<file path="src/rtl/mem_stage_if.sv">
// Data-memory bus between the memory stage (master) and the data memory (slave).
// Carries the request handshake (address, write enable, lane data and strobes)
// and the response (load data / store acknowledge).
interface mem_stage_if #(
    parameter int XLEN = 64
);
    logic              dmem_req_valid;
    logic              dmem_req_ready;
    logic [XLEN-1:0]   dmem_req_addr;
    logic              dmem_req_we;
    logic [XLEN-1:0]   dmem_req_wdata;
    logic [XLEN/8-1:0] dmem_req_wstrb;
    logic              dmem_resp_valid;
    logic [XLEN-1:0]   dmem_resp_rdata;

    modport master (
        output dmem_req_valid,
        input  dmem_req_ready,
        output dmem_req_addr,
        output dmem_req_we,
        output dmem_req_wdata,
        output dmem_req_wstrb,
        input  dmem_resp_valid,
        input  dmem_resp_rdata
    );

    modport slave (
        input  dmem_req_valid,
        output dmem_req_ready,
        input  dmem_req_addr,
        input  dmem_req_we,
        input  dmem_req_wdata,
        input  dmem_req_wstrb,
        output dmem_resp_valid,
        output dmem_resp_rdata
    );
endinterface

</file>
<file path="src/rtl/mem_stage.sv">
// Memory stage of the 5-stage core (between EX and WB).
// Holds one instruction, runs the data-memory request/response handshake for
// loads and stores, drives the `me` forwarding port from the held state and the
// `wb` commit port through a one-cycle register.
module mem_stage #(
    parameter int XLEN = 64
) (
    input  logic            clock,
    input  logic            reset,

    // EX -> MEM
    input  logic            ex_valid,
    output logic            ex_ready,
    input  logic [4:0]      ex_rd,
    input  logic            ex_rd_en,
    input  logic [XLEN-1:0] ex_result,
    input  logic            ex_is_load,
    input  logic            ex_is_store,
    input  logic [1:0]      ex_size,
    input  logic            ex_unsigned,
    input  logic [XLEN-1:0] ex_store_data,

    // Data memory
    mem_stage_if.master     dmem,

    // Forwarding port
    output logic [4:0]      me_rd,
    output logic            me_rd_en,
    output logic            me_rd_forward,
    output logic [XLEN-1:0] me_rd_value,

    // Commit port
    output logic [4:0]      wb_rd,
    output logic            wb_rd_en,
    output logic [XLEN-1:0] wb_rd_value
);

    typedef enum logic [1:0] {
        S_IDLE  = 2'd0,
        S_REQ   = 2'd1,
        S_WAIT  = 2'd2,
        S_READY = 2'd3
    } state_e;

    state_e            state_q;
    logic [4:0]        rd_q;
    logic              rd_en_q;
    logic              is_load_q;
    logic [1:0]        size_q;
    logic              unsigned_q;
    logic [XLEN-1:0]   addr_q;
    logic              we_q;
    logic [XLEN-1:0]   wdata_q;
    logic [XLEN/8-1:0] wstrb_q;
    logic [XLEN-1:0]   value_q;

    logic [4:0]        wb_rd_q;
    logic              wb_rd_en_q;
    logic [XLEN-1:0]   wb_value_q;

    logic              accept;
    logic [XLEN-1:0]   wdata_d;
    logic [XLEN/8-1:0] wstrb_d;
    logic [XLEN-1:0]   lane;
    logic [XLEN-1:0]   load_value_d;

    assign ex_ready = (state_q == S_IDLE) || (state_q == S_READY);
    assign accept   = ex_valid && ex_ready;

    // Store lane generation: replicate the low bytes and place the strobes at the byte offset.
    always_comb begin
        // NOTE: every always_comb output gets a default first so no path can infer a latch.
        wdata_d = '0;
        wstrb_d = '0;
        unique case (ex_size)
            2'd0: begin
                wdata_d = {8{ex_store_data[7:0]}};
                wstrb_d = 8'h01 << ex_result[2:0];
            end
            2'd1: begin
                wdata_d = {4{ex_store_data[15:0]}};
                wstrb_d = 8'h03 << ex_result[2:0];
            end
            2'd2: begin
                wdata_d = {2{ex_store_data[31:0]}};
                wstrb_d = 8'h0F << ex_result[2:0];
            end
            default: begin
                wdata_d = ex_store_data;
                wstrb_d = 8'hFF << ex_result[2:0];
            end
        endcase
    end

    // Load lane extraction: shift the addressed bytes down, then sign- or zero-extend.
    always_comb begin
        lane         = dmem.dmem_resp_rdata >> {addr_q[2:0], 3'b000};
        load_value_d = '0;
        unique case (size_q)
            2'd0: load_value_d = unsigned_q ? {56'b0, lane[7:0]}  : {{56{lane[7]}},  lane[7:0]};
            2'd1: load_value_d = unsigned_q ? {48'b0, lane[15:0]} : {{48{lane[15]}}, lane[15:0]};
            2'd2: load_value_d = unsigned_q ? {32'b0, lane[31:0]} : {{32{lane[31]}}, lane[31:0]};
            default: load_value_d = lane;
        endcase
    end

    // Stage FSM with held instruction fields and the one-cycle commit register.
    always_ff @(posedge clock) begin
        if (reset) begin
            // NOTE: the held datapath registers are reset too, because every data output must read 0 after reset.
            state_q    <= S_IDLE;
            rd_q       <= '0;
            rd_en_q    <= 1'b0;
            is_load_q  <= 1'b0;
            size_q     <= '0;
            unsigned_q <= 1'b0;
            addr_q     <= '0;
            we_q       <= 1'b0;
            wdata_q    <= '0;
            wstrb_q    <= '0;
            value_q    <= '0;
            wb_rd_q    <= '0;
            wb_rd_en_q <= 1'b0;
            wb_value_q <= '0;
        end else begin
            // NOTE: non-blocking assignments so every register here samples pre-edge values.
            wb_rd_en_q <= (state_q == S_READY) && rd_en_q;
            wb_rd_q    <= rd_q;
            wb_value_q <= value_q;

            unique case (state_q)
                S_IDLE, S_READY: begin
                    if (accept) begin
                        rd_q       <= ex_rd;
                        rd_en_q    <= ex_rd_en;
                        is_load_q  <= ex_is_load;
                        size_q     <= ex_size;
                        unsigned_q <= ex_unsigned;
                        addr_q     <= ex_result;
                        we_q       <= ex_is_store;
                        wdata_q    <= ex_is_store ? wdata_d : '0;
                        wstrb_q    <= ex_is_store ? wstrb_d : '0;
                        value_q    <= ex_result;
                        state_q    <= (ex_is_load || ex_is_store) ? S_REQ : S_READY;
                    end else begin
                        state_q    <= S_IDLE;
                    end
                end
                S_REQ: begin
                    if (dmem.dmem_req_ready) begin
                        state_q <= S_WAIT;
                    end
                end
                S_WAIT: begin
                    if (dmem.dmem_resp_valid) begin
                        if (is_load_q) begin
                            value_q <= load_value_d;
                        end
                        state_q <= S_READY;
                    end
                end
                default: state_q <= S_IDLE;
            endcase
        end
    end

    assign dmem.dmem_req_valid = (state_q == S_REQ);
    assign dmem.dmem_req_addr  = addr_q;
    assign dmem.dmem_req_we    = we_q;
    assign dmem.dmem_req_wdata = wdata_q;
    assign dmem.dmem_req_wstrb = wstrb_q;

    assign me_rd         = rd_q;
    assign me_rd_en      = (state_q != S_IDLE) && rd_en_q;
    assign me_rd_forward = (state_q == S_READY);
    assign me_rd_value   = value_q;

    assign wb_rd       = wb_rd_q;
    assign wb_rd_en    = wb_rd_en_q;
    assign wb_rd_value = wb_value_q;

endmodule

</file>
<file path="src/flat_wrapper.sv">
// flat-port wrapper written by rule: the top's interface ports become plain ports
module mem_stage_flat 
#(
    parameter int XLEN = 64
)
  (clock, reset, ex_valid, ex_ready, ex_rd, ex_rd_en, ex_result, ex_is_load, ex_is_store, ex_size, ex_unsigned, ex_store_data, me_rd, me_rd_en, me_rd_forward, me_rd_value, wb_rd, wb_rd_en, wb_rd_value, dmem_dmem_req_valid, dmem_dmem_req_ready, dmem_dmem_req_addr, dmem_dmem_req_we, dmem_dmem_req_wdata, dmem_dmem_req_wstrb, dmem_dmem_resp_valid, dmem_dmem_resp_rdata);
  mem_stage_if #(.XLEN(XLEN)) dmem_i ();
  input  logic clock;
  input  logic reset;
  input  logic ex_valid;
  output logic ex_ready;
  input  logic [4:0] ex_rd;
  input  logic ex_rd_en;
  input  logic [XLEN-1:0] ex_result;
  input  logic ex_is_load;
  input  logic ex_is_store;
  input  logic [1:0] ex_size;
  input  logic ex_unsigned;
  input  logic [XLEN-1:0] ex_store_data;
  output logic [4:0] me_rd;
  output logic me_rd_en;
  output logic me_rd_forward;
  output logic [XLEN-1:0] me_rd_value;
  output logic [4:0] wb_rd;
  output logic wb_rd_en;
  output logic [XLEN-1:0] wb_rd_value;
  output wire logic [$bits(dmem_i.dmem_req_valid)-1:0] dmem_dmem_req_valid;
  input wire logic [$bits(dmem_i.dmem_req_ready)-1:0] dmem_dmem_req_ready;
  output wire logic [$bits(dmem_i.dmem_req_addr)-1:0] dmem_dmem_req_addr;
  output wire logic [$bits(dmem_i.dmem_req_we)-1:0] dmem_dmem_req_we;
  output wire logic [$bits(dmem_i.dmem_req_wdata)-1:0] dmem_dmem_req_wdata;
  output wire logic [$bits(dmem_i.dmem_req_wstrb)-1:0] dmem_dmem_req_wstrb;
  input wire logic [$bits(dmem_i.dmem_resp_valid)-1:0] dmem_dmem_resp_valid;
  input wire logic [$bits(dmem_i.dmem_resp_rdata)-1:0] dmem_dmem_resp_rdata;
  assign dmem_dmem_req_valid = dmem_i.dmem_req_valid;
  assign dmem_i.dmem_req_ready = dmem_dmem_req_ready;
  assign dmem_dmem_req_addr = dmem_i.dmem_req_addr;
  assign dmem_dmem_req_we = dmem_i.dmem_req_we;
  assign dmem_dmem_req_wdata = dmem_i.dmem_req_wdata;
  assign dmem_dmem_req_wstrb = dmem_i.dmem_req_wstrb;
  assign dmem_i.dmem_resp_valid = dmem_dmem_resp_valid;
  assign dmem_i.dmem_resp_rdata = dmem_dmem_resp_rdata;
  mem_stage #(.XLEN(XLEN)) u_core (.clock(clock), .reset(reset), .ex_valid(ex_valid), .ex_ready(ex_ready), .ex_rd(ex_rd), .ex_rd_en(ex_rd_en), .ex_result(ex_result), .ex_is_load(ex_is_load), .ex_is_store(ex_is_store), .ex_size(ex_size), .ex_unsigned(ex_unsigned), .ex_store_data(ex_store_data), .dmem(dmem_i), .me_rd(me_rd), .me_rd_en(me_rd_en), .me_rd_forward(me_rd_forward), .me_rd_value(me_rd_value), .wb_rd(wb_rd), .wb_rd_en(wb_rd_en), .wb_rd_value(wb_rd_value));
endmodule
</file>
<file path="config.mk">
export PLATFORM = ihp-sg13g2
export DESIGN_NAME = mem_stage_flat
export DESIGN_NICKNAME = d
export VERILOG_FILES = /design/src/rtl/mem_stage_if.sv /design/src/rtl/mem_stage.sv /design/src/flat_wrapper.sv
export SDC_FILE = /design/constraint.sdc
export NUM_CORES = 1
export LEC_CHECK = 0
export ABC_CLOCK_PERIOD_IN_PS = 1700
export BUFFER_PORTS_ARGS = -buffer_cell sg13g2_buf_2
export CAP_MARGIN = 20
export CORE_MARGIN = 20
export CORE_UTILIZATION = 53
export DETAILED_ROUTE_END_ITERATION = 8
export PLACE_DENSITY_LB_ADDON = 0.12
export SKIP_LAST_GASP = 1
export SLEW_MARGIN = 30
export SYNTH_ARGS = -nofsm -noshare
export SYNTH_HDL_FRONTEND = slang
export SYNTH_SLANG_ARGS = --single-unit
</file>
<file path="constraint.sdc">
create_clock -name clock -period 1.7 [get_ports clock]
set_clock_uncertainty 0.05 [all_clocks]
set_input_delay 0.34 -clock clock [delete_from_list [all_inputs] [get_ports clock]]
set_output_delay 0.34 -clock clock [all_outputs]
set_load 0.03 [all_outputs]
</file>
Word level (Yosys, flattened, before mapping):

Index checks and enable logic that the tools add are counted.

* add/subtract/negate cells: 0
* multipliers: 0
* div/mod/pow operators: 0
* $lt $le $gt $ge: 0
* equality and inequality tests: 11
* shifts and indexed selects: 5
* mux-type cells: 17
* bitwise gates (word level): 0
* reductions and logical operators: 14

Operators by type and width (number)
* 2-to-1 mux 64 bit: 7
* one-hot mux 64 bit (3 select lines): 2
* one-hot mux 64 bit (2 select lines): 1
* >> shifter 64 x 6 -> 64 bit: 1
* one-hot mux 8 bit (3 select lines): 1
* == test 2 bit, second input constant: 4
* 2-to-1 mux 2 bit: 4
* 2-to-1 mux 8 bit: 1
* << shifter 1 x 3 -> 8 bit, first input constant: 1
* << shifter 2 x 3 -> 8 bit, first input constant: 1
* << shifter 4 x 3 -> 8 bit, first input constant: 1
* << shifter 8 x 3 -> 8 bit, first input constant: 1
* == test 2 x 1 -> 1 bit, second input constant: 3
* logical NOT 2 bit: 3
* inequality test 2 x 1 -> 1 bit, second input constant: 3
* one-hot mux 2 bit (3 select lines): 1
* AND reduction 2 bit: 2
* AND reduction 4 bit: 1
* nonzero test 2 bit: 2
* logical AND 1 bit: 3
* logical OR 1 bit: 2
* inequality test 2 bit, second input constant: 1
* OR reduction 2 bit: 1

* flip-flop bits (word level): 283
* latch bits: 0
* memory bits (writable): 0
* bits in read-only memories: 0
* input bits: 208
* output and inout port bits: 280
* word-level logic and storage cells: 61
* memories kept: 0

Longest topological paths before layout:

Gate-level depths: netlist of run 1.

* depth after elaboration: 6
* gate-level depth with buffers: 10
* depth with buffers taken out: 5

Worst setup path after synthesis of run 1:

No wires, ideal clock.

* path kind: register to register
* from: register u_core.addr_q[1] (netlist: u_core.dmem.dmem_req_addr[1])
* to: register u_core.value_q[57] (netlist: u_core.me_rd_value[57])
* setup time: 122 ps
* arrival: 1396 ps
* required time: 1528 ps
* path slack: 132 ps
* stages on the path, launching flop included: 10
* buffers on the path: 4
* clock period less this slack: 1568 ps
* cells stage by stage: dfrbpq_1 buf_16 mux2_2 mux4_1 a21o_1 buf_8 a221oi_1 buf_8 buf_16 o21ai_1

* longest elaborated chain between the ends: 6
* elaborated cells on any way between the ends: 8
* classes of those cells: shift (1); mux (7)

Ends and longest elaborated chain
* from (decl): line mem_stage.sv:51 `logic [XLEN-1:0] addr_q;`
* from (signal assigned): line mem_stage.sv:139 `addr_q <= ex_result;`
* >> shifter 64 x 6 -> 64 bit (*): line mem_stage.sv:97 `lane = dmem.dmem_resp_rdata >> {addr_q[2:0], 3'b000};`
* 2-to-1 mux 64 bit (on tied branches): line mem_stage.sv:102, mem_stage.sv:100, mem_stage.sv:101
* one-hot mux 64 bit (3 select lines) (*): line mem_stage.sv:99 `unique case (size_q)`
* 2-to-1 mux 64 bit (*): line mem_stage.sv:156 `if (is_load_q) begin`
* 2-to-1 mux 64 bit (*): line mem_stage.sv:155 `if (dmem.dmem_resp_valid) begin`
* one-hot mux 64 bit (2 select lines) (*): line mem_stage.sv:131 `unique case (state_q)`
* to (signal assigned): line mem_stage.sv:143 `value_q <= ex_result;`
* to (signal assigned): line mem_stage.sv:157 `value_q <= load_value_d;`
* to (decl): line mem_stage.sv:55 `logic [XLEN-1:0] value_q;`

Mark *: on every way between the ends. The rest lies on a longest branch, timed or not. The select of a mux whose other input is x is not followed.
A chain may end at the register's enable or synchronous reset.

Worst setup path in the final report of run 1:

* from: register u_core.addr_q[1] (netlist: u_core.dmem.dmem_req_addr[1])
* to: register u_core.value_q[3] (netlist: u_core.me_rd_value[3])

The elaborated chain is that of the path after synthesis.

==> results by stage, run 1 <==
Setup path:
- The family with the most delay on the worst path is buffers and inverters.
- The critical path crosses 8 cells after its start point.
- The cell with the largest stage delay on the worst path is sg13g2_dfrbpq_1.
- The number of buffers and inverters on the critical path is 3.
- Walking the worst path, the cells encountered are buf_1 -> buf_1 -> buf_2 -> mux4_1 -> mux2_1 -> nor2_1 -> nor3_1 -> a21o_1.
- In this run the worst setup path begins at u_core.dmem.dmem_req_addr[1]$_SDFFE_PP0P_.
- The depth of the most critical reg-to-reg path is 8.
- The cell that appears most often on the critical path is sg13g2_buf_1.
- Of all nets on the critical path, the largest fanout is 8.
- The category of the worst setup path capture point is a register.
- The launching point of the worst reg2reg path is u_core.dmem.dmem_req_addr[1]$_SDFFE_PP0P_.
- The critical path is of the register to register type.
- For the worst setup path, the data arrival time is 1.82 ns.
- The largest stage delay on the critical path is 0.29 ns.
- The startpoint type of the worst setup path is a register.
- The required time of the critical path is approximately 1.8 ns.

Floorplanning:
- After floorplanning, the core was sized to cover around 51000 um2.
- The floorplan step defined a die boundary enclosing roughly 71000 um2.
- For this floorplan the total number of well-tap instances is 0.
- From bottom edge to top edge, the die measures about 270 um.
- roughly 490 I/O pins were placed.
- The initial utilization of the core area, before any placement, comes to 0.541.
- The floorplan has 59 rows.
- The floorplan step set the die width to between 200 and 300 um.

Clock network:
- The source-to-sink clock delay at the later pin of the worst-skew pair is 0.31 ns.
- The clock buffer count from CTS is 45.
- The count of hold buffers inserted by post-cts repair is 0.
- The clock net sink count is between 200 and 300.
- The TritonCTS clock tree is built.
- After clock tree synthesis, the clock-pin slew on the worst setup and hold paths is roughly 0.030 ns.
- CTS built an H-tree with a depth of 3.
- The root buffer cell is sg13g2_buf_8.
- The worst-case clock buffer depth is 3.

Detailed routing:
- The detailed router finished its first iteration with roughly 1.2k violations.
- The total iterations of the first detailed-routing run is 6.
- In the routed design, unresolved DRC markers number 0.
- The remaining antenna violation count after routing is 0.
- The total wire length after detailed routing is slightly above 80000 um.
- The detailed-route wire length per cell is 32.7 um.
- The routed layout has 15.4k vias.
- The average vias per placed instance is between 6 and 7.

Logic synthesis:
- The count of different cell masters after synthesis is 30.
- The post-synthesis instance total is 1649.
- Of the post-synthesis cell area, the dominant cell type holds 0.507.
- The synthesized design contains 283 register bits.
- Among all flip-flop cells after synthesis, the most frequent one is sg13g2_dfrbpq_1.
- Of the synthesized area, sequential elements account for 0.507.
- The biggest area contributor in the post-synthesis netlist is sg13g2_dfrbpq_1.
- The synthesized netlist occupies a cell area of between 20000 and 30000 um2.
- The cell with the most instances after synthesis is sg13g2_dfrbpq_1.
- For this run, the number of Yosys warnings is 1.
- The commonest cells after synthesis are 283 x sg13g2_dfrbpq_1, 240 x sg13g2_nand2_1, 203 x sg13g2_a21oi_1.
- The average size of a mapped cell is between 15 and 20 um2.
- By area the synthesized netlist is led by sg13g2_dfrbpq_1 51%, sg13g2_a21oi_1 6.7%, sg13g2_nand2_1 6.4%.

Timing:
- The number of max-slew violations in the final report is 0.
- The clock period minus final worst setup slack is 1.68 ns.
- The worst pin sits at a relative slew slack of 0.807.
- For the pin with the worst max-slew slack, the measured transition is roughly 0.48 ns.
- Setup violations remaining at the end of the flow were counted as 0.
- The fmax is 596 MHz.
- Setup repair after global routing left no endpoint under its margin.
- In the final timing run, aggregate negative setup slack is 0 ns.
- The post-route clock period utilization is 0.987.
- The final hold violation count came to 0.
- The max-fanout violation count came to 0.

Cells and area:
- The synthesis-to-finish area growth is 33.3%.
- Measured on the finished design, the core utilization comes to 0.722.
- The net count of the finished layout is approximately 2.7k.
- The diode insertion count for antenna repair is 0.
- The finished cells cover ~36000 um2.
- In the final layout, the share of cells above drive strength 1 is 0.232.
- For this run, the number of standard cells in the final layout without fillers is about 2.5k.

Global route:
- The aggregate global-route resource usage is 0.148.
- The first global-routing pass estimated 120000 um of wire.
- The via count of the first global-routing pass is 15.3k.
- The total overflow left after global routing is 0.
- The number of antenna violations at the first check in global routing was 0.
- The pin count of the biggest net entering global routing is 9.

Place:
- After detailed placement, the total cell area comes to ~34000 um2.
- Input and output buffers added on the ports amount to a little under 500.
- The total half-perimeter wirelength after legalization and detailed placement is 69800 um.
- The placer's final routability congestion estimate is approximately 0.64.
- The number of cells after detailed placement is 2493.

Power and ir drop:
- In this run the static leakage power is 1110 nW.
- Across the VDD grid, the largest voltage drop is about 18 mV.
- Overall power consumption after layout is estimated at between 15 and 20 mW.
- For this design the ratio of total power to cell area is 544 nW/um2.

Min path:
- The cell depth of the worst min-delay path is 3.
- The worst hold-check path type is input port to register.
- The worst hold path begins at ex_rd[2].

Outcome:
- The flow ran to the end, and the final reports show no timing, DRC or antenna violations.

Run:
- The tool flagged a number of max-cap violations equal to 0.
[cells in the final DEF, fill, tap and decap left out]
cell,instances
sg13g2_xnor2_1,1
sg13g2_nor2_1,127
sg13g2_buf_8,23
sg13g2_o21ai_1,181
sg13g2_or2_1,3
sg13g2_nand2b_1,28
sg13g2_nand2_1,240
sg13g2_and3_1,3
sg13g2_nor3_2,1
sg13g2_inv_1,36
sg13g2_a21oi_1,203
sg13g2_buf_16,41
sg13g2_nand4_1,9
sg13g2_buf_4,6
sg13g2_mux2_1,51
sg13g2_nor4_1,26
sg13g2_buf_2,517
sg13g2_nand3b_1,3
sg13g2_and2_1,11
sg13g2_mux2_2,1
sg13g2_a221oi_1,5
sg13g2_buf_1,198
sg13g2_mux4_1,38
sg13g2_a21o_1,25
sg13g2_a22oi_1,66
sg13g2_nand3_1,26
sg13g2_nor3_1,43
sg13g2_dfrbpq_1,283
sg13g2_tiehi,283
sg13g2_nor2b_1,65
[registers in the layout, summed over array words and instances (netlist names)]
signal,cells
u_core.me_rd,5
u_core.is_load_q,1
u_core.me_rd_value,64
u_core.dmem.dmem_req_wstrb,8
u_core.dmem.dmem_req_we,1
u_core.dmem.dmem_req_addr,64
u_core.wb_rd_en,1
u_core.state_q,2
u_core.wb_rd_value,64
u_core.wb_rd,5
u_core.unsigned_q,1
u_core.rd_en_q,1
u_core.size_q,2
u_core.dmem.dmem_req_wdata,64
[routing by layer]
metal	wire, um	global-route usage	part of all wire	vias up
Metal2	39900	0.355	0.48	7196
Metal1	-	-	-	7490
Metal5	64	0.000191	0.00077	-
Metal4	5450	0.00901	0.065	12
Metal3	37700	0.238	0.45	704
[worst register-to-register path: cells and delay by family, from the launching register on]
family / cells / stage delay, ns
multiplexers: 2 / 0.35
buffers and inverters: 3 / 0.49
AO/OA/AOI/OAI: 1 / 0.11
AND/OR/NAND/NOR: 2 / 0.26
flip-flops: 1 / 0.29
[timing repair]
action / CTS / global route
setup buffers: 0 / 0
hold endpoints to repair: 0 / 0
endpoints found under the setup margin: 0 / 4
resized for setup: 0 / 1
[final timing paths]
check | slack [ns] | end
setup / recovery | 0.02 | u_core.me_rd_value[3]$_SDFFE_PP0P_
hold / removal | 0.15 | u_core.me_rd[2]$_SDFFE_PP0P_
setup reg to reg | 0.02 | u_core.me_rd_value[3]$_SDFFE_PP0P_
hold reg to reg | 0.24 | u_core.wb_rd_value[19]$_SDFF_PP0_
[cells by family after synthesis]
group / after synthesis / share of synthesized area
buffers and inverters: 209 / 0.0638
other: 1 / 0.000265
AO/OA/AOI/OAI: 480 / 0.168
XOR/XNOR: 1 / 0.000531
AND/OR/NAND/NOR: 585 / 0.173
multiplexers: 90 / 0.0875
flip-flops: 283 / 0.507
[power breakdown]
part / internal, mW / total [mW] / switching (mW)
Combinational: 1.41 / 3.80 / 2.39
Clock: 3.88 / 5.92 / 2.04
Sequential: 9.89 / 10.1 / 0.237
Total: 15.2 / 19.9 / 4.67
[per-stage QoR]
step / hold WS, ns / setup slack (ns)
floorplan: 0.221 / 0.132
global placement: 0.225 / 0.0654
detailed placement: 0.229 / 0.0282
CTS: 0.117 / 0.0317
global route: 0.108 / 0.000280
finish: 0.149 / 0.0218
[cell type report]
class | instances | area, um2
fill | 2421 | 14100
inverter | 36 | 196
timing repair buffer | 735 | 6540
tie | 283 | 2050
clock buffer | 50 | 2070
multi-input combinational | 1156 | 11700
sequential | 283 | 13900
Power figures use the tool's default switching activity.
==> run 2: changes to the inputs <==
- CORE_MARGIN: 20 -> 25
- GPL_TIMING_DRIVEN: default -> 0
- SETUP_SLACK_MARGIN: default -> 0.15
==> results by stage, run 2 (synthesis results as in run 1) <==
Global route:
- The first global-routing pass estimated roughly 130000 um of wire.
- The via count of the first global-routing pass came to approximately 16k.
- The aggregate global-route resource usage is 0.160.
- The number of antenna violations at the first check in global routing is 0.
- The overall overflow remaining after global route is 0.
- Entering global routing, the biggest net connects 9 pins.

Detailed routing:
- The Metal2 wire length is 44700 um.
- In this run the remaining antenna-violating nets after routing total 0.
- Detailed routing inserted a total of between 15k and 20k vias.
- The Metal4 wire length is between 10000 and 15000 um.
- After detailed routing, the Metal3 layer carries between 40000 and 50000 um of wire.
- In the routed design, unresolved DRC markers number 0.
- Using the TritonRoute via totals, the vias-per-cell ratio works out to 6.32.
- The initial DRC count is ~1.7k.
- For this run, the detailed router's first-pass iteration total came to 5.
- For this block, the routed nets add up to ~100000 um of wire.
- Dividing the detail-routed wire length by the instance count gives roughly 37 um.

Cells and area:
- The fill cell total of the finished layout is roughly 2.2k.
- Once layout is done, the placed cells without fillers occupy between 30000 and 40000 um2.
- Compared with the post-synthesis result, the final layout area differs by 39.8%.
- 0 antenna diodes ended up in the layout.
- The library cell used most frequently in the layout, excluding fill and tap cells, is sg13g2_buf_2.
- In the final layout, flip-flops and latches occupy around 14000 um2.
- The library cells used most frequently in the layout, excluding fill and tap cells, are 535 x sg13g2_buf_2, 283 x sg13g2_tiehi, 282 x sg13g2_dfrbpq_1, 237 x sg13g2_nand2_1, 200 x sg13g2_buf_1.
- The ratio of cells with drive above 1 in the final layout is 0.264.
- The total area of multi-input combinational cells is approximately 12000 um2.
- The layout net count is between 2k and 3k.

Setup path:
- The endpoint arrival time on the critical path is ~1.9 ns.
- The maximum fanout along the worst path is 8.
- The worst setup path is launched from a register.
- STA classifies the critical path endpoint as a register.
- The category of the critical setup timing path is register to register.
- The depth of the most critical reg-to-reg path is 12.
- The required time of the critical path is 1.83 ns.

Min path:
- The worst hold-check path type is input port to register.
- The cell depth of the worst min-delay path is 3.

Place:
- At the end of routability-driven placement, the weighted congestion stood at between 0.6 and 0.7.
- The count of buffers added on input and output ports is 467.
- The total half-perimeter wirelength after legalization and detailed placement is between 80000 and 90000 um.
- The area after detailed placement is 34700 um2.

Timing:
- Setup violations remaining at the end of the flow were counted as 31.
- The number of max-slew violations in the final report is 0.
- Once routing completed, OpenROAD measured the worst setup slack at -0.0838 ns.
- Setup repair after global routing could not meet its margin everywhere.
- The final hold slack is 0.154 ns.
- The max-fanout violation count is 0.
- In this run the tightest slew margin relative to its limit is 0.851.
- The post-route clock period utilization is 1.05.
- The final hold violation count was 0.
- Based on the critical path, the design can be clocked at up to ~560 MHz.
- The worst path in the final design needs a cycle of approximately 1.8 ns, including I/O delays and setup.
- The worst-margin pin slew is ~0.37 ns.

Clock network:
- The TritonCTS clock tree is built.
- The root buffer cell is sg13g2_buf_8.
- The source-to-sink clock delay at the later pin of the worst-skew pair is between 0.3 and 0.4 ns.
- The number of hold buffers added after CTS was 0.
- The clock buffer count from CTS is 45.
- The worst-case clock buffer depth is 3.
- After clock tree synthesis, the clock-pin slew on the worst setup and hold paths is about 0.030 ns.
- The CTS H-tree depth is 3.
- The clock net sink count is roughly 280.

Power and ir drop:
- Power spread over the standard cell area amounts to roughly 540 nW/um2.
- The leakage power summed over all cells is approximately 1100 nW.
- The worst-case IR drop observed on VDD is around 14 mV.

Floorplanning:
- The standard cell core area is a little over 50000 um2.
- The floorplan has about 60 rows.
- The number of top-level pins is 488.
- The number of well taps is 0.
- The die width is roughly 280 um.
- The initial cell density of the core is 0.541.
- The die outline height is approximately 280 um.
- The die covers a little under 80000 um2.

Outcome:
- The final reports fail on setup timing.
- The flow ran to the end, but the final reports show violations.

Run:
- Max-cap violations in this run came to 0.
run 2: worst max-delay path: stages (launching register included):
cell,delay (ns)
sg13g2_dfrbpq_2,0.21
sg13g2_buf_16,0.08
sg13g2_buf_16,0.07
sg13g2_mux2_1,0.18
sg13g2_mux4_1,0.21
sg13g2_a21o_1,0.15
sg13g2_buf_8,0.09
sg13g2_buf_16,0.07
sg13g2_a221oi_1,0.14
sg13g2_buf_8,0.15
sg13g2_buf_16,0.08
sg13g2_buf_16,0.07
sg13g2_o21ai_1,0.08
run 2: per-layer routing:
| metal | global-route usage | part of all wire | vias to the layer above |
|---|---|---|---|
| Metal2 | 0.381 | 0.46 | 7648 |
| Metal1 | - | - | 7656 |
| Metal4 | 0.0276 | 0.11 | 39 |
| Metal5 | 0 | 0.0028 | - |
| Metal3 | 0.247 | 0.43 | 1245 |
run 2: path summary, 6_finish.rpt:
check / from / endpoint / slack, ns
min: ex_unsigned / u_core.unsigned_q$_SDFFE_PP0P_ / 0.15
max: u_core.dmem.dmem_req_addr[1]$_SDFFE_PP0P_ / u_core.me_rd_value[41]$_SDFFE_PP0P_ / -0.08
min reg2reg: u_core.me_rd_value[42]$_SDFFE_PP0P_ / u_core.wb_rd_value[42]$_SDFF_PP0_ / 0.23
max reg2reg: u_core.dmem.dmem_req_addr[1]$_SDFFE_PP0P_ / u_core.me_rd_value[41]$_SDFFE_PP0P_ / -0.08
run 2: layout make-up:
type	instances	share of cell area
Inverter	36	0.00517
Tie cell	283	0.0537
Sequential cell	283	0.363
Multi-Input combinational cell	1156	0.310
Buffer	173	0.0467
Clock buffer	50	0.0542
Timing Repair Buffer	643	0.168
run 2: what timing repair did:
| item | CTS | global route |
|---|---|---|
| setup buffers | 21 | 13 |
| gates resized for setup | 123 | 109 |
| setup endpoints to repair | 197 | 192 |
| pin swaps | 42 | 20 |
run 2: power by group:
| part | switching, mW | total, mW | internal (mW) |
|---|---|---|---|
| Sequential | 0.199 | 10.1 | 9.89 |
| Clock | 2.04 | 5.92 | 3.88 |
| Combinational | 2.75 | 4.56 | 1.81 |
run 2: through the flow:
step / cells / setup TNS, ns / setup slack [ns] / power (mW) / utilization
5_1_grt: 2624 / -3.59 / -0.134 / 21.1 / 0.757
2_1_floorplan: 1931 / 0 / 0.210 / 12.4 / -
3_5_place_dp: 2540 / -52.90 / -0.631 / 14.1 / 0.686
4_1_cts: 2611 / -0.767 / -0.0519 / 20.2 / 0.743
3_3_place_gp: 2398 / -0.0264 / -0.0264 / 13.9 / 0.666
6_report: 2624 / -1.62 / -0.0838 / 20.6 / 0.757
==> run 3: changes to the inputs <==
- ABC_AREA: default -> 1
==> results by stage, run 3 <==
Power and ir drop:
- The power density of the placed cells is 590 nW/um2.
- The analysis attributes to cell leakage a power of 917 nW.
- Across the VDD grid, the largest voltage drop is about 17 mV.

Timing:
- The tightest hold path in the finished design has a slack of about 0.15 ns.
- The max-fanout violation count is 0.
- The final hold violation count is 0.
- Of the available clock period, the critical path in the final layout requires 1.04.
- The final setup violation count is 5.
- The worst path setup slack after routing is -0.0649 ns.
- The number of max-slew violations in the final report was 0.
- The total negative slack for setup checks is -0.149 ns.
- At the pin with the least slew margin, the transition time is 0.345 ns.
- Based on the critical path, the design can be clocked at up to 567 MHz.
- Setup repair after global routing could not meet its margin everywhere.
- The worst slew margin relative to its limit is 0.862.
- The routed design could run at a clock period as short as roughly 1.8 ns.

Floorplanning:
- The number of top-level pins is around 490.
- For this configuration, the core starts out at a cell density of 0.544.
- The core region is 49000 um2.
- The number of well taps is 0.
- In this run the core area contains 58 standard-cell rows.
- The die width is between 200 and 300 um.
- The die outline height is around 270 um.
- The die outline area is 75300 um2.

Setup path:
- The most critical setup path has its startpoint at u_core.dmem.dmem_req_addr[0]$_SDFFE_PP0P_.
- The startpoint type of the worst setup path is a register.
- Counting buffers and inverters, the worst setup path is 19 cells deep.
- The setup slack of the most critical reg-to-reg path is -0.06 ns.
- The maximum fanout along the worst path is 8.
- Walking the worst path, the cells encountered are buf_8 -> inv_8 -> buf_16 -> buf_16 -> nand2_2 -> nand3_1 -> buf_1 -> buf_1 -> buf_1 -> buf_1 -> buf_1 -> buf_1 -> buf_1 -> buf_1 -> nand3_1 -> nor2b_2 -> nand3_1 -> nand2_1 -> nand2_1.
- In this design, the stage delay of the slowest critical-path cell is 0.20 ns.
- The family with the most delay on the worst path is buffers and inverters.
- Data on the critical path arrives at its endpoint at roughly 1.9 ns.
- The capture point of the critical path is u_core.me_rd_value[47]$_SDFFE_PP0P_.
- The worst setup path is of the register to register kind.
- The count of buffering cells on the critical path with inverters included is 12.
- Counting stages on the worst path, the most repeated cell is sg13g2_buf_1.
- The cell with the largest stage delay on the worst path is sg13g2_dfrbpq_2.
- In this run the critical register-to-register path is captured at u_core.me_rd_value[47]$_SDFFE_PP0P_.
- The launching point of the worst reg2reg path is u_core.dmem.dmem_req_addr[0]$_SDFFE_PP0P_.
- The depth of the most critical reg-to-reg path is 19.
- Data on the critical path is required at its endpoint by around 1.9 ns.
- The category of the worst setup path capture point is a register.

Min path:
- The cell depth of the worst min-delay path is 3.
- The worst hold-check path type is input port to register.

Outcome:
- The flow ran to the end, but the final reports show violations.
- The checks that failed: setup timing.

Clock network:
- Clock-pin slew was measured on the worst setup and hold paths at 0.03 ns.
- Clock tree synthesis found a total of between 200 and 300 sinks.
- The TritonCTS clock tree is built.
- The H-tree was split into 3 levels.
- At the later pin of the worst-skew pair, clock insertion delay measures about 0.32 ns.
- After clock tree synthesis, the flow added hold-fix buffers numbering 0.
- The root buffer cell is sg13g2_buf_8.
- The worst-case clock buffer depth is 3.
- The number of clock buffers added by TritonCTS is 45.

Logic synthesis:
- Among all flip-flop cells after synthesis, the most frequent one is sg13g2_dfrbpq_1.
- The warning count from the yosys run is 1.
- The average size of a mapped cell is between 15 and 20 um2.
- The largest area contributor in the netlist is sg13g2_dfrbpq_1.
- The share of synthesized area in the top cell type comes to 0.520.
- The number of storage elements in the synthesis netlist is approximately 280.
- Yosys attributes the largest share of cell area to sg13g2_dfrbpq_1 52%, sg13g2_nand2_1 8.8%, sg13g2_a21oi_1 7.6%.
- The count of different cell masters after synthesis is 31.
- The netlist area before placement is between 20000 and 30000 um2.
- Synthesis handed over a netlist of 1771 instances.
- For this run, the register share of the synthesized area comes to 0.520.
- The commonest cells after synthesis are 322 x sg13g2_nand2_1, 283 x sg13g2_dfrbpq_1, 223 x sg13g2_a21oi_1.
- By instance count, the leading cell after synthesis is sg13g2_nand2_1.

Global route:
- The number of antenna violations at the first check in global routing is 0.
- For this run, the total global-route usage over all layers was measured as 0.156.
- The global-route wire length before repair is roughly 130000 um.
- Entering global routing, the biggest net connects 9 pins.
- The via count of the first global-routing pass is ~16k.
- The overall overflow remaining after global route is 0.

Place:
- The total of buffers placed on input and output ports is around 480.
- The placer's final routability congestion estimate is around 0.62.
- The HPWL after detailed placement is 76800 um.

Detailed routing:
- The detailed-route wire length per cell is 35.1 um.
- For this block, the routed nets add up to approximately 100000 um of wire.
- In the routed design, unresolved DRC markers number 0.
- The average vias per placed instance is 6.08.
- The initial DRC count is between 1.5k and 2k.
- The first TritonRoute pass finished after 5 iterations.
- The total number of vias is about 17k.
- Once detail routing completed, the nets flagged for antenna violations numbered 0.

Cells and area:
- The most common cell after layout, fill and taps aside is sg13g2_buf_2.
- The fill cell total of the finished layout is roughly 1.9k.
- The repair_antennas step left the layout with diodes totalling 0.
- The synthesis-to-finish area growth is 51.3%.
- In the final layout, the share of cells above drive strength 1 is 0.299.
- For this run, the post-layout net count is about 3.0k.
- In the layout the commonest cells are 532 x sg13g2_buf_2, 283 x sg13g2_tiehi, 278 x sg13g2_dfrbpq_1, 274 x sg13g2_nand2_1, 204 x sg13g2_buf_1.

Run:
- The count of maximum capacitance violations is 0.
==> run 3: cell types whose count changed in the layout (fill, tap and decap cells not counted), moves of 40 or more <==
| cell | delta |
|---|---|
| sg13g2_nor2_1 | -56 |
| sg13g2_buf_16 | +40 |
| sg13g2_inv_1 | +94 |
| sg13g2_nand3_1 | +98 |
| sg13g2_nand2_2 | +47 |
==> run 3: power breakdown <==
part / switching (mW) / internal (mW)
clock: 2.08 / 3.88
combinational: 4.13 / 3.13
sequential: 0.289 / 10.3
total: 6.50 / 17.3
==> run 3: area by class of cell <==
cell class | instances | area, um2 | share of cell area
timing repair buffer | 733 | 8300 | 0.206
inverter | 141 | 829 | 0.0205
tie | 283 | 2050 | 0.0509
buffer | 141 | 2140 | 0.0530
clock buffer | 50 | 2070 | 0.0513
multi-input combinational | 1205 | 11100 | 0.275
sequential | 283 | 13900 | 0.344
==> run 3: metal layers <==
metal / GRT usage / part of all wire / vias up / wire length [um]
Metal1: - / - / 7933 / -
Metal2: 0.371 / 0.46 / 7830 / 45500
Metal3: 0.251 / 0.42 / 1339 / 42200
Metal4: 0.0159 / 0.11 / 137 / 11100
Metal5: 0.000769 / 0.0074 / - / 735
==> run 3: metrics by stage <==
| stage | power, mW | util | cells | setup slack [ns] | area [um2] |
|---|---|---|---|---|---|
| 2_1_floorplan | 13.6 | - | 2053 | 0.236 | 28700 |
| 3_3_place_gp | 15.5 | 0.675 | 2535 | -0.200 | 33100 |
| 3_5_place_dp | 15.9 | 0.696 | 2675 | -0.958 | 34100 |
| 4_1_cts | 22.4 | 0.772 | 2794 | 0.104 | 37900 |
| 5_1_grt | 24.4 | 0.823 | 2836 | -0.154 | 40400 |
| 6_report | 23.8 | 0.823 | 2836 | -0.0649 | 40400 |
==> run 3: logic make-up (layout without fill, tap and decap cells) <==
logic type,count (synthesis),after routing,share of synthesized area
AND/OR/NAND/NOR,719,719,0.219
AO/OA/AOI/OAI,472,472,0.170
flip-flops,283,283,0.520
buffers and inverters,282,1065,0.0816
multiplexers,13,13,0.00884
other,1,283,0.000272
XOR/XNOR,1,1,0.000544
==> run 3: how the worst min path moves through the flow <==
stage | from | end
floorplan | u_core.rd_en_q$_SDFFE_PP0P_ | u_core.wb_rd_en$_SDFF_PP0_
global route | ex_result[57] | u_core.dmem.dmem_req_addr[57]$_SDFFE_PP0P_
detailed placement | u_core.me_rd_value[5]$_SDFFE_PP0P_ | u_core.wb_rd_value[5]$_SDFF_PP0_
finish | ex_result[57] | u_core.dmem.dmem_req_addr[57]$_SDFFE_PP0P_
global placement | u_core.me_rd[2]$_SDFFE_PP0P_ | u_core.wb_rd[2]$_SDFF_PP0_
CTS | ex_result[39] | u_core.dmem.dmem_req_addr[39]$_SDFFE_PP0P_
==> run 3: timing repair <==
action,4_1_cts,5_1_grt
resized for setup,198,274
setup endpoints to repair,201,169
setup buffers,69,42
pin swaps,34,62
==> run 3: tightest hold or removal path, cell delays in order <==
cell,delay (ns)
sg13g2_buf_2,0.06
sg13g2_inv_1,0.04
sg13g2_a21oi_1,0.05
